[src/rtl/cpu_types_pkg.sv]
// Shared MIPS core types plus the hazard-scoreboard additions (state enum, shadow entry).
package cpu_types_pkg;

  typedef logic [31:0] word_t;
  typedef logic [4:0]  regbits_t;

  typedef enum logic [5:0] {
    RTYPE = 6'h00,
    J     = 6'h02,
    JAL   = 6'h03,
    BEQ   = 6'h04,
    BNE   = 6'h05,
    ADDI  = 6'h08,
    ADDIU = 6'h09,
    SLTI  = 6'h0a,
    SLTIU = 6'h0b,
    ANDI  = 6'h0c,
    ORI   = 6'h0d,
    XORI  = 6'h0e,
    LUI   = 6'h0f,
    LW    = 6'h23,
    SW    = 6'h2b,
    HALT  = 6'h3f
  } opcode_t;

  localparam logic [5:0] FUNCT_JR  = 6'h08;
  localparam logic [5:0] FUNCT_ADD = 6'h20;

  typedef struct packed {
    opcode_t    opcode;
    regbits_t   rs;
    regbits_t   rt;
    regbits_t   rd;
    logic [4:0] shamt;
    logic [5:0] funct;
  } r_t;

  typedef struct packed {
    opcode_t     opcode;
    regbits_t    rs;
    regbits_t    rt;
    logic [15:0] imm;
  } i_t;

  typedef enum logic [1:0] {RUN, WAIT, LDSTALL} hz_state_t;

  typedef struct packed {
    logic     valid;
    regbits_t dest;
    logic     is_load;
    logic     is_mem;
  } shadow_t;

  localparam regbits_t REG_RA = 5'd31;

endpackage

[src/rtl/hazard_scoreboard_dest_decode.sv]
// Combinational decode of an instruction into its destination record and source-register usage.
module dest_decode
  import cpu_types_pkg::*;
(
  input  word_t   instr,
  output shadow_t dec,
  output logic    rs_used,
  output logic    rt_used
);

  r_t   r;
  logic unused_shamt;

  assign r            = r_t'(instr);
  assign unused_shamt = ^r.shamt;

  always_comb begin
    dec     = '0;
    rs_used = 1'b1;
    rt_used = 1'b0;
    case (r.opcode)
      RTYPE: begin
        rt_used = 1'b1;
        if (r.funct != FUNCT_JR) dec.dest = r.rd;
      end
      JAL: begin
        rs_used  = 1'b0;
        dec.dest = REG_RA;
      end
      J: rs_used = 1'b0;
      LW: begin
        dec.dest    = r.rt;
        dec.is_load = 1'b1;
        dec.is_mem  = 1'b1;
      end
      SW: begin
        rt_used    = 1'b1;
        dec.is_mem = 1'b1;
      end
      BEQ, BNE: rt_used = 1'b1;
      ADDI, ADDIU, SLTI, SLTIU, ANDI, ORI, XORI, LUI: dec.dest = r.rt;
      default: ;
    endcase
    // Writes to $0 are architecturally discarded, so they never create a hazard.
    dec.valid = (dec.dest != '0);
  end

endmodule

[src/rtl/hazard_scoreboard.sv]
// Pipeline hazard control: shadow dest tracking, load-use stall, memory wait, redirect flush.
// Optional performance counters are built when HAZARD_PERF_EN is defined.
module hazard_scoreboard
  import cpu_types_pkg::*;
#(
  parameter int PERF_W = 32
) (
  input  logic  CLK,
  input  logic  nRST,
  input  word_t instr_ID,
  input  logic  ihit,
  input  logic  dhit,
  input  logic  redirect_EX,
  output logic  pc_en,
  output logic  ifid_en,
  output logic  idex_en,
  output logic  exmem_en,
  output logic  memwb_en,
  output logic  ifid_flush,
  output logic  idex_flush
`ifdef HAZARD_PERF_EN
  ,
  output logic [PERF_W-1:0] stall_cnt,
  output logic [PERF_W-1:0] flush_cnt
`endif
);

  hz_state_t state, state_next;
  shadow_t   shadow_ex_p0, shadow_mem_p1, shadow_wb_p2;
  shadow_t   dec;
  r_t        instr_r;
  logic      rs_used, rt_used;
  logic      redir_pend, redir, advance, load_use;
  logic      unused_shadow;

  dest_decode u_dest_decode (
    .instr   (instr_ID),
    .dec     (dec),
    .rs_used (rs_used),
    .rt_used (rt_used)
  );

  assign instr_r  = r_t'(instr_ID);
  assign advance  = shadow_mem_p1.is_mem ? dhit : ihit;
  assign redir    = redirect_EX | redir_pend;
  assign load_use = shadow_ex_p0.valid & shadow_ex_p0.is_load &
                    ((rs_used & (shadow_ex_p0.dest == instr_r.rs)) |
                     (rt_used & (shadow_ex_p0.dest == instr_r.rt)));

  // WB entry and MEM destination are recorded for bypass bookkeeping but do not gate control here.
  assign unused_shadow = ^{shadow_wb_p2, shadow_mem_p1.valid, shadow_mem_p1.dest,
                           shadow_mem_p1.is_load};

  always_comb begin
    pc_en      = 1'b0;
    ifid_en    = 1'b0;
    idex_en    = 1'b0;
    exmem_en   = 1'b0;
    memwb_en   = 1'b0;
    ifid_flush = 1'b0;
    idex_flush = 1'b0;
    if (advance) begin
      exmem_en = 1'b1;
      memwb_en = 1'b1;
      if (redir) begin
        pc_en      = 1'b1;
        ifid_en    = 1'b1;
        idex_en    = 1'b1;
        ifid_flush = 1'b1;
        idex_flush = 1'b1;
      end else if (load_use) begin
        idex_en    = 1'b1;
        idex_flush = 1'b1;
      end else begin
        pc_en   = 1'b1;
        ifid_en = 1'b1;
        idex_en = 1'b1;
      end
    end
  end

  always_comb begin
    state_next = state;
    case (state)
      LDSTALL: if (advance) state_next = RUN;
      default: begin
        if (!advance)                  state_next = WAIT;
        else if (load_use && !redir)   state_next = LDSTALL;
        else                           state_next = RUN;
      end
    endcase
  end

  always_ff @(posedge CLK or negedge nRST) begin
    if (!nRST) begin
      state      <= RUN;
      redir_pend <= 1'b0;
    end else begin
      state <= state_next;
      if (advance)          redir_pend <= 1'b0;
      else if (redirect_EX) redir_pend <= 1'b1;
    end
  end

  // Shadow pipeline: ID -> EX -> MEM -> WB, moving only on advancing cycles.
  always_ff @(posedge CLK or negedge nRST) begin
    if (!nRST) begin
      shadow_ex_p0  <= '0;
      shadow_mem_p1 <= '0;
      shadow_wb_p2  <= '0;
    end else if (advance) begin
      shadow_wb_p2  <= shadow_mem_p1;
      shadow_mem_p1 <= shadow_ex_p0;
      shadow_ex_p0  <= idex_flush ? '0 : dec;
    end
  end

`ifdef HAZARD_PERF_EN
  always_ff @(posedge CLK or negedge nRST) begin
    if (!nRST) begin
      stall_cnt <= '0;
      flush_cnt <= '0;
    end else begin
      if (!pc_en)            stall_cnt <= stall_cnt + PERF_W'(1);
      if (advance && redir)  flush_cnt <= flush_cnt + PERF_W'(1);
    end
  end
`else
  logic [PERF_W-1:0] unused_perf;
  assign unused_perf = '0;
`endif

endmodule
[config.mk]
export PLATFORM = ihp-sg13g2
export DESIGN_NAME = hazard_scoreboard
export DESIGN_NICKNAME = d
export VERILOG_FILES = /design/src/rtl/cpu_types_pkg.sv /design/src/rtl/hazard_scoreboard_dest_decode.sv /design/src/rtl/hazard_scoreboard.sv
export SDC_FILE = /design/constraint.sdc
export NUM_CORES = 1
export LEC_CHECK = 0
export BUFFER_PORTS_ARGS = -buffer_cell sg13g2_buf_2
export CAP_MARGIN = 20
export CORE_AREA = 18 18 81 84
export CTS_CLUSTER_SIZE = 6
export DETAILED_ROUTE_END_ITERATION = 8
export DIE_AREA = 0 0 99 102
export GPL_TIMING_DRIVEN = 0
export PLACE_DENSITY = 0.67
export SLEW_MARGIN = 20
export SYNTH_ARGS = -nofsm -noshare
export SYNTH_HDL_FRONTEND = slang
export SYNTH_SLANG_ARGS = --single-unit
[constraint.sdc]
create_clock -name CLK -period 2.7 [get_ports CLK]
set_input_delay 0 -clock CLK [delete_from_list [all_inputs] [get_ports CLK]]
set_output_delay 0 -clock CLK [all_outputs]
set_load 0.05 [all_outputs]
==> impl_metrics.env, run 1 <==
export IMPL_postCtsSetupBuffers=0
export IMPL_pin_count=44
export IMPL_grt_pass1_wl_um=5250
export IMPL_worstMarginPinSlew_ns=0.302
export IMPL_drv_fanout=0
export IMPL_period_share=0.465
export IMPL_port_buffers=38
export IMPL_initial_core_util=0.344
export IMPL_nets=183
export IMPL_setup_viol=0
export IMPL_p_leak_nw=145
export IMPL_synth_nets=137
export IMPL_drive_gt1_frac=0.313
export IMPL_status="finished clean"
export IMPL_worst_endpoint_arrival_ns=1.25
export IMPL_clock_latency_ns=0.16
export IMPL_antennaDiodeCount=0
export IMPL_dieArea_mm2=0.0101
export IMPL_die_w_um=99
export IMPL_cts_made_buffers=3
export IMPL_clock_sinks=10
export IMPL_finalHoldViolations=0
export IMPL_first_pass_iters=4
export IMPL_ys_seq_area_frac=0.355
export IMPL_area_growth_pct=29.2
export IMPL_cts_clk_slew_worst_paths_ns=0.06
export IMPL_tap_cell_count=0
export IMPL_first_iter_violations=91
export IMPL_final_seq_area_um2=490
export IMPL_max_vdd_ir_drop_mv=1.71
export IMPL_finalSetupTns_ns=0
export IMPL_fin_util=0.444
export IMPL_grt_pass1_vias=860
export IMPL_p_int_w=0.000253
export IMPL_dpl_worst_slack_ns=1.55
export IMPL_num_vias=813
export IMPL_hold_path_class="in -> async"
export IMPL_antenna_found_initial=0
export IMPL_path_max_fanout=3
export IMPL_fin_skew_ns=0.00503
export IMPL_grt_max_degree=9
export IMPL_cts_max_level=1
export IMPL_totalWireLength_um=3360
export IMPL_die_h_um=102
export IMPL_place_congestion=0.529
export IMPL_gr_total_overflow=0
export IMPL_drcViolationCount=0
export IMPL_period_needed_ns=1.25
export IMPL_seq_power_share=0.641
export IMPL_clk_path_buf_depth=2
export IMPL_sw_frac_of_total=0.211
export IMPL_instances_no_fill=144
export IMPL_syn_cell_area_mm2=0.00138
export IMPL_startpoint_type="register"
export IMPL_fin_area_mm2=0.00178
export IMPL_drtAntennaViolNets=0
export IMPL_crit_required_ns=2.70
export IMPL_num_rows=17
export IMPL_ys_warn_count=1
export IMPL_ys_types=25
export IMPL_power_density_mw_per_mm2=180
export IMPL_hpwl_um=2910
export IMPL_dp_cells=140
export IMPL_via_per_inst=5.65
export IMPL_avgSynthCellArea_um2=13.8
export IMPL_syn_inst=100
export IMPL_finalMaxSlewViolations=0
export IMPL_combPwrFrac=0.195
export IMPL_crit_path_end_kind="output pin"
export IMPL_cts_root_buf="buf_2"
export IMPL_clkPwrFrac=0.164
export IMPL_finalWorstSetupSlack_ns=1.45
export IMPL_ys_ff_latch=10
export IMPL_crit_type="reg -> out"
export IMPL_drt_wirelength_per_cell_um=23.3
export IMPL_placed_area_mm2=0.00174
export IMPL_mostFrequentLayoutCell="buf_2"
export IMPL_drv_cap=0
export IMPL_multi_input_area_um2=818
export IMPL_rsz0062_at_grt="no"
export IMPL_maxClockFrequency_mhz=797
export IMPL_core_mm2=0.00401
export IMPL_slew_headroom=0.880
export IMPL_fillCellCount=269
export IMPL_grt_usage=0.0474
export IMPL_p_sw_w=0.0000676
export IMPL_final_cell_mix="buf_2, nand2_1, o21ai_1, dfrbpq_1, a21oi_1"
export IMPL_cts_tree="built"
## power groups by stage
stage / Sequential [W] / Clock [W] / Combinational (W)
6_report: 0.000206 / 0.0000525 / 0.0000627
5_1_grt: 0.000205 / 0.0000610 / 0.0000685
4_1_cts: 0.000205 / 0.0000555 / 0.0000630
3_5_place_dp: 0.000209 / 0 / 0.0000620
3_3_place_gp: 0.000209 / 0 / 0.0000601
2_1_floorplan: 0.000209 / 0 / 0.0000312
## synth_stat cells, drive strengths merged
master | instances | area (um^2)
a21o | 1 | 12.7
and3 | 1 | 12.7
or2 | 2 | 18.1
xnor2 | 5 | 72.6
inv | 5 | 27.2
or4 | 1 | 16.3
a221oi | 5 | 72.6
xor2 | 4 | 58.1
a21oi | 9 | 81.6
nor2 | 7 | 50.8
nand3b | 1 | 12.7
a22oi | 1 | 10.8
nor2b | 2 | 21.8
dfrbpq | 10 | 490
nor4 | 6 | 76.2
buf | 5 | 43.5
nand4 | 5 | 54.4
nand2b | 1 | 9.07
nand2 | 14 | 102
o21ai | 11 | 99.8
nand3 | 2 | 18.1
nor3 | 2 | 18.1
## metrics by stage
step	total power (W)	hold slack, ns
after floorplan	0.000240	0.0760
after global placement	0.000269	0.147
after detailed placement	0.000271	0.161
after CTS	0.000324	0.0195
after global routing	0.000335	0.0135
final	0.000321	0.0257
## state kept, by name, indices dropped and copies added, names as in the netlist
name / cells
redir_pend: 1
shadow_mem_p1: 1
shadow_ex_p0: 8
## worst max-delay path, cell delays in order (launching register included)
cell and delay (ns):
dfrbpq_1 0.21, xor2_1 0.11, nor4_1 0.29, nand2_1 0.11, o21ai_1 0.06, a21oi_1 0.10, buf_1 0.09, buf_2 0.13
## logic make-up after synthesis
kind of cell,Yosys count,share of synthesized area
AO/OA/AOI/OAI,27,0.201
XOR/XNOR,9,0.0947
buffers and inverters,10,0.0513
flip-flops,10,0.355
AND/OR/NAND/NOR,44,0.297
## final cells by class
cell class / instances / share of cell area
clock buffers: 3 / 0.0153
inverters: 5 / 0.0153
repair buffers: 41 / 0.211
plain buffers: 5 / 0.0244
multi-input cells: 80 / 0.459
flip-flops and latches: 10 / 0.275
## path summary, 6_finish.rpt
| check | to | start | cells after the start | slack (ns) |
|---|---|---|---|---|
| max in group asynchronous | shadow_ex_p0[1] | nRST | 2 | 2.37 |
| min in group CLK | shadow_mem_p1[0] | ihit | 3 | 0.04 |
| hold / removal | shadow_ex_p0[7] | nRST | 1 | 0.03 |
| setup / recovery | pc_en | shadow_ex_p0[2] | 7 | 1.45 |
| hold reg to reg | shadow_ex_p0[1] | shadow_ex_p0[1] | 2 | 0.30 |
| setup reg to reg | shadow_ex_p0[0] | shadow_ex_p0[2] | 6 | 1.56 |
## routing by layer
metal   routed length (um)  track usage  vias to the layer above
Metal1                   -            -                      457
Metal2                1800        0.110                      351
Metal3                1520       0.0814                        5
Metal4                  39            0                        0
Metal5                   0            0                        -
## repair_timing
item / CTS / global route
hold endpoints to repair: 1 / 0
gates resized for setup: 0 / 0
setup endpoints to repair: 0 / 0
hold buffers: 1 / 0
Power figures use the tool's default switching activity.
==> inputs of run 2 (changes only) <==
--- a/config.mk
+++ b/config.mk
@@ -5,6 +5,7 @@
 export SDC_FILE = /design/constraint.sdc
 export NUM_CORES = 1
 export LEC_CHECK = 0
+export ABC_AREA = 1
 export BUFFER_PORTS_ARGS = -buffer_cell sg13g2_buf_2
 export CAP_MARGIN = 20
 export CORE_AREA = 18 18 81 84
@@ -12,7 +13,7 @@
 export DETAILED_ROUTE_END_ITERATION = 8
 export DIE_AREA = 0 0 99 102
 export GPL_TIMING_DRIVEN = 0
-export PLACE_DENSITY = 0.67
+export PLACE_DENSITY = 0.72
 export SLEW_MARGIN = 20
 export SYNTH_ARGS = -nofsm -noshare
 export SYNTH_HDL_FRONTEND = slang
==> constraint.sdc (replaced) <==
create_clock -name CLK -period 1.1 [get_ports CLK]
set_input_delay 0 -clock CLK [delete_from_list [all_inputs] [get_ports CLK]]
set_output_delay 0 -clock CLK [all_outputs]
set_load 0.05 [all_outputs]
==> run 2 against run 1 <==
Count of clock-buffer cells in the layout unchanged. Highest routed layer unchanged. Worst setup slack worse by 1.5 ns. Global-route usage up 0.40 points. Total power grew to 2.6 times the previous value. Flip-flop and latch count is the same. Via count increased by 6.8%. Wire length rose by 2.6%. Die area unchanged. Cell area increased by 11%. Final cell count is 20% higher. Clock skew increased by 0.0088 ns. The run now ends with setup timing unresolved.
==> impl_metrics.env, run 2 <==
export IMPL_synth_comb_area_leader="simple AND/OR/NAND/NOR gates"
export IMPL_grt_usage=0.0513
export IMPL_ys_warn_count=1
export IMPL_p_leak_nw=137
export IMPL_antennaDiodeCount=0
export IMPL_clock_sinks=10
export IMPL_grt_pass1_vias=922
export IMPL_largestRegisters="shadow_ex_p0 x8, redir_pend x1, shadow_mem_p1 x1"
export IMPL_violations="setup timing"
export IMPL_drcViolationCount=0
export IMPL_period_needed_ns=1.13
export IMPL_setup_viol=10
export IMPL_synthXorXnorAreaFrac=0.0893
export IMPL_core_mm2=0.00401
export IMPL_via_per_inst=5.02
export IMPL_drt_wirelength_per_cell_um=19.9
export IMPL_cts_max_level=1
export IMPL_cts_root_buf="buf_2"
export IMPL_ys_top_cells_by_count="nand2_1, nor2_1, dfrbpq_1, nand2b_1, nand3_1"
export IMPL_drv_fanout=0
export IMPL_largest_reg_flops=8
export IMPL_worstMarginPinSlew_ns=0.228
export IMPL_max_vdd_ir_drop_mv=3.38
export IMPL_cts_made_buffers=3
export IMPL_yosysTopAreaCell="dfrbpq_1"
export IMPL_finalMaxSlewViolations=0
export IMPL_drtAntennaViolNets=0
export IMPL_synth_compound_area_frac=0.0248
export IMPL_pin_count=44
export IMPL_metal2_usage=0.144
export IMPL_status="finished with violations"
export IMPL_nets=212
export IMPL_worst_endpoint_arrival_ns=1.18
export IMPL_cts_tree="built"
export IMPL_ys_seq_area_frac=0.335
export IMPL_fillCellCount=247
export IMPL_clk_path_buf_depth=2
export IMPL_slew_headroom=0.909
export IMPL_ys_types=22
export IMPL_final_cell_mix="buf_2, nand2_1, nor2_1, buf_1"
export IMPL_p_int_w=0.000652
export IMPL_ys_ff_latch=10
export IMPL_crit_path_end_kind="register"
export IMPL_synth_nets=162
export IMPL_yosysMostFrequentCell="nand2_1"
export IMPL_first_iter_violations=34
export IMPL_period_share=1.03
export IMPL_p_total_w=0.000838
export IMPL_use_metal3=0.0691
export IMPL_synthMuxAreaShare=0
export IMPL_avgSynthCellArea_um2=11.7
export IMPL_place_congestion=0.571
export IMPL_totalWireLength_um=3440
export IMPL_drv_cap=0
export IMPL_area_growth_pct=35.7
export IMPL_dpl_worst_slack_ns=0.0632
export IMPL_grt_pass1_wl_um=5570
export IMPL_num_rows=17
export IMPL_startpoint_type="register"
export IMPL_ys_flop_type="dfrbpq_1"
export IMPL_crit_required_ns=1.14
export IMPL_hpwl_um=2870
export IMPL_initial_core_util=0.365
export IMPL_fin_skew_ns=0.0138
export IMPL_top_usage_layer="Metal2"
export IMPL_p_sw_w=0.000186
export IMPL_synth_top_cell_area_share=0.335
export IMPL_port_buffers=38
export IMPL_multi_input_area_um2=933
export IMPL_antenna_found_initial=0
export IMPL_syn_inst=125
export IMPL_hold_path_class="in -> async"
export IMPL_maxClockFrequency_mhz=884
export IMPL_gr_total_overflow=0
export IMPL_first_pass_iters=4
export IMPL_finalWorstSetupSlack_ns=-0.0315
export IMPL_clock_latency_ns=0.17
export IMPL_path_max_fanout=7
export IMPL_drive_gt1_frac=0.370
export IMPL_ff2ff_setup_slack_ns=-0.03
export IMPL_grt_max_degree=9
export IMPL_holdBufCountCts=0
export IMPL_syn_cell_area_mm2=0.00146
export IMPL_seq_power_share=0.609
export IMPL_synthSimpleGateAreaFrac=0.504
export IMPL_dieArea_mm2=0.0101
export IMPL_power_density_mw_per_mm2=422
export IMPL_top_register="shadow_ex_p0"
export IMPL_die_w_um=99
export IMPL_sw_frac_of_total=0.222
export IMPL_crit_type="reg -> reg"
export IMPL_rsz0062_at_grt="yes"
export IMPL_clkPwrFrac=0.159
export IMPL_synth_area_leaders="dfrbpq_1, nand2_1, nor2_1"
export IMPL_final_seq_area_um2=499
export IMPL_die_h_um=102
export IMPL_tap_cell_count=0
export IMPL_cts_clk_slew_worst_paths_ns=0.07
export IMPL_grtUsagemetal4=0
export IMPL_fin_util=0.495
export IMPL_finalHoldViolations=0
export IMPL_num_vias=868
export IMPL_combPwrFrac=0.232
export IMPL_mostFrequentLayoutCell="buf_2"
run 2: cell count changes in the layout (fill, tap and decap cells not counted), sizes merged, moves of 4 or more:
cell / delta
nand4: -4
nand2: +31
o21ai: -8
nor4: -6
buf: +4
a21oi: -8
nand3: +5
nor2: +16
a221oi: -5
nand2b: +6
run 2: cells by family (layout without fill, tap and decap cells):
kind of cell	after synthesis	count (layout)
DFF	10	10
xor gates and xnor gates	9	9
buffers and inverters	11	59
AOI/OAI and AO/OA	4	4
and+or+nand+nor	91	91
run 2: cell type report:
cell class,count,area share
flip-flops and latches,10,0.251
multi-input cells,104,0.470
plain buffers,4,0.0183
repair buffers,45,0.226
inverters,7,0.0210
clock buffers,3,0.0137
run 2: worst max-delay path, cell delays in order, from the launching register on:
cell and delay, ns:
dfrbpq_2 0.22, xor2_1 0.12, nor2_1 0.05, nor2b_1 0.07, nand2_1 0.05, nand2_2 0.05
nand2_2 0.04, nand2_2 0.06, buf_1 0.08, nor2b_2 0.14, nand2b_1 0.09, nand2_1 0.04
run 2: layer usage:
metal,part of all wire,wire (um)
Metal4,0.012,43
Metal2,0.60,2070
Metal5,0,0
Metal3,0.39,1330
run 2: worst paths after layout:
kind | start | to | cells past startpoint
min in group CLK | dhit | shadow_mem_p1[0] | 3
worst min-delay path | nRST | shadow_mem_p1[0] | 1
worst max register to register | shadow_ex_p0[2] | shadow_ex_p0[3] | 11
worst max-delay path | shadow_ex_p0[2] | shadow_ex_p0[3] | 11
max in group asynchronous | nRST | shadow_ex_p0[3] | 2
worst min register to register | shadow_ex_p0[7] | shadow_ex_p0[7] | 2
run 2: repair_timing:
| item | 4_1_cts | 5_1_grt |
|---|---|---|
| resized for setup | 9 | 9 |
| setup endpoints to repair | 3 | 10 |
| setup buffers | 3 | 2 |
| pin swaps | 3 | 3 |
run 2: metrics by stage:
| stage | hold WS, ns | setup TNS (ns) | std cells | instance area [um^2] |
|---|---|---|---|---|
| floorplan | 0.0970 | 0 | 125 | 1480 |
| global placement | 0.208 | 0 | 163 | 1820 |
| detailed placement | 0.197 | 0 | 165 | 1830 |
| CTS | 0.0209 | -0.0510 | 171 | 1930 |
| global route | 0.00891 | -1.01 | 173 | 1980 |
| finish | 0.0184 | -0.179 | 173 | 1980 |
run 2: power by group through the flow:
stage	combinational, W	clock [W]	sequential [W]
after global routing	0.000211	0.000155	0.000510
after detailed placement	0.000171	0	0.000518
after floorplan	0.0000976	0	0.000516
after global placement	0.000165	0	0.000517
after CTS	0.000183	0.000135	0.000510
final	0.000194	0.000133	0.000511
==> inputs of run 3 (changes only) <==
--- a/config.mk
+++ b/config.mk
@@ -6,12 +6,13 @@
 export NUM_CORES = 1
 export LEC_CHECK = 0
 export ABC_AREA = 1
+export ABC_CLOCK_PERIOD_IN_PS = 1100
 export BUFFER_PORTS_ARGS = -buffer_cell sg13g2_buf_2
 export CAP_MARGIN = 20
-export CORE_AREA = 18 18 81 84
+export CORE_AREA = 25 25 88 91
 export CTS_CLUSTER_SIZE = 6
 export DETAILED_ROUTE_END_ITERATION = 8
-export DIE_AREA = 0 0 99 102
+export DIE_AREA = 0 0 113 116
 export GPL_TIMING_DRIVEN = 0
 export PLACE_DENSITY = 0.72
 export SLEW_MARGIN = 20
==> run 3 against run 2 <==
The run now ends clean. Worst hold slack got worse by 0.0030 ns. Wire length is 6.1% higher. First-iteration DRC count up 41%. Fmax grew 4.2%. Global-route usage shrank 1.1 points. Critical path depth unchanged.
==> impl_metrics.env, run 3 (synthesis results as in run 2) <==
export IMPL_status="finished clean"
export IMPL_finalMaxSlewViolations=0
export IMPL_power_density_mw_per_mm2=424
export IMPL_worst_endpoint_arrival_ns=1.13
export IMPL_p_total_w=0.000837
export IMPL_cts_root_buf="buf_2"
export IMPL_cts_made_buffers=3
export IMPL_hpwl_um=3210
export IMPL_nets=212
export IMPL_worst_r2r_path_depth=11
export IMPL_via_per_inst=5.04
export IMPL_p_leak_nw=132
export IMPL_maxClockFrequency_mhz=921
export IMPL_slowest_delay_ns=0.21
export IMPL_period_needed_ns=1.09
export IMPL_crit_path_end_kind="register"
export IMPL_tap_cell_count=0
export IMPL_cts_tree="built"
export IMPL_antenna_found_initial=0
export IMPL_instances_no_fill=173
export IMPL_initial_core_util=0.365
export IMPL_die_w_um=113
export IMPL_crit_required_ns=1.14
export IMPL_largest_reg_flops=8
export IMPL_metal3_length_um=1500
export IMPL_place_congestion=0.566
export IMPL_grt_usage=0.0405
export IMPL_core_mm2=0.00401
export IMPL_ff2ff_setup_slack_ns=0.01
export IMPL_fillCellCount=272
export IMPL_grt_pass1_vias=918
export IMPL_drt_metal2_wl_um=2040
export IMPL_dp_cells=165
export IMPL_path_max_fanout=7
export IMPL_antennaDiodeCount=0
export IMPL_grt_max_degree=9
export IMPL_cts_clk_slew_worst_paths_ns=0.07
export IMPL_reg2reg_to="shadow_ex_p0[5]"
export IMPL_num_vias=872
export IMPL_final_cell_mix="nand2_1, buf_2, nor2_1, buf_1, nand3_1"
export IMPL_reg2reg_from="shadow_ex_p0[3]"
export IMPL_startpoint_type="register"
export IMPL_drt_wirelength_per_cell_um=21.1
export IMPL_cts_max_level=1
export IMPL_setup_viol=0
export IMPL_drive_gt1_frac=0.353
export IMPL_totalWireLength_um=3650
export IMPL_pin_count=44
export IMPL_drv_fanout=0
export IMPL_drv_cap=0
export IMPL_grt_pass1_wl_um=5740
export IMPL_clock_latency_ns=0.17
export IMPL_crit_type="reg -> reg"
export IMPL_worstMarginPinSlew_ns=0.241
export IMPL_clk_path_buf_depth=2
export IMPL_area_growth_pct=35.1
export IMPL_top_register="shadow_ex_p0"
export IMPL_clock_sinks=10
export IMPL_gr_total_overflow=0
export IMPL_holdBufCountCts=0
export IMPL_fin_skew_ns=0.0115
export IMPL_die_h_um=116
export IMPL_hold_path_class="in -> async"
export IMPL_drcViolationCount=0
export IMPL_max_vdd_ir_drop_mv=7.78
export IMPL_first_pass_iters=4
export IMPL_first_iter_violations=48
export IMPL_num_rows=17
export IMPL_dieArea_mm2=0.0131
export IMPL_path_cells="xor2_1, nor2_1, nor2b_1, nand2_1, nand2_2, nand2_2, nand2_2, buf_1, nor2b_2, nand2_1, nand2_1"
export IMPL_slew_headroom=0.904
export IMPL_wl_metal4_um=112
export IMPL_mostFrequentLayoutCell="nand2_1"
export IMPL_period_share=0.987
export IMPL_largestRegisters="shadow_ex_p0 x8, redir_pend x1, shadow_mem_p1 x1"
export IMPL_port_buffers=38
export IMPL_slowest_stage="dfrbpq_2"
export IMPL_rsz0062_at_grt="yes"
export IMPL_finalHoldViolations=0
export IMPL_drtAntennaViolNets=0
-- run 3: changes by cell type in the layout (fill, tap and decap cells not counted) --
cell	delta
buf_1	+1
buf_2	-1
nand2_1	+2
nand2_2	-2
-- run 3: layer usage --
layer / track usage / vias up / part of all wire
Metal1: - / 488 / -
Metal2: 0.110 / 370 / 0.56
Metal3: 0.0574 / 14 / 0.41
Metal4: 0 / 0 / 0.031
Metal5: 0 / - / 0
-- run 3: worst max path at each step --
stage                         start               to  slack [ns]  cells past startpoint
finish              shadow_ex_p0[3]  shadow_ex_p0[5]        0.01                     11
global route        shadow_ex_p0[5]       idex_flush       -0.12                      9
CTS                 shadow_ex_p0[4]            pc_en       -0.05                     10
detailed placement  shadow_ex_p0[5]            pc_en        0.06                     10
global placement    shadow_ex_p0[6]            pc_en         0.1                     10
floorplan           shadow_ex_p0[2]            pc_en        0.02                      9
-- run 3: area by class of cell --
class	instances	area [um^2]	area share
Multi-Input combinational cell	104	925	0.468
Timing Repair Buffer	45	446	0.226
Buffer	4	36.3	0.0184
Clock buffer	3	27.2	0.0138
Sequential cell	10	499	0.253
Inverter	7	41.7	0.0211
-- run 3: timing repair --
action | in CTS | in global routing
endpoints found under the setup margin | 3 | 10
setup buffers | 1 | 4
gates resized for setup | 5 | 10
pin swaps | 2 | 4
-- run 3: critical path, delay by kind of cell, from the launching register on --
kind | cells | cell delay, ns
AND/OR/NAND/NOR | 9 | 0.57
flip-flops | 1 | 0.21
XOR/XNOR | 1 | 0.11
buffers and inverters | 1 | 0.08
-- run 3: per-stage QoR --
| step | setup slack (ns) | util | cell area [um^2] | hold WS, ns | TNS (ns) |
|---|---|---|---|---|---|
| floorplan | 0.0172 | - | 1480 | 0.0970 | 0 |
| global placement | 0.0988 | 0.454 | 1820 | 0.210 | 0 |
| detailed placement | 0.0601 | 0.457 | 1830 | 0.193 | 0 |
| CTS | -0.0514 | 0.471 | 1890 | 0.0158 | -0.0811 |
| global route | -0.118 | 0.493 | 1980 | 0.00323 | -0.912 |
| finish | 0.0144 | 0.493 | 1980 | 0.0154 | 0 |
-- run 3: power by group --
| part | internal [W] | switching (W) |
|---|---|---|
| Clock | 0.0000544 | 0.0000770 |
| Combinational | 0.0000930 | 0.000102 |
| Sequential | 0.000505 | 0.00000542 |
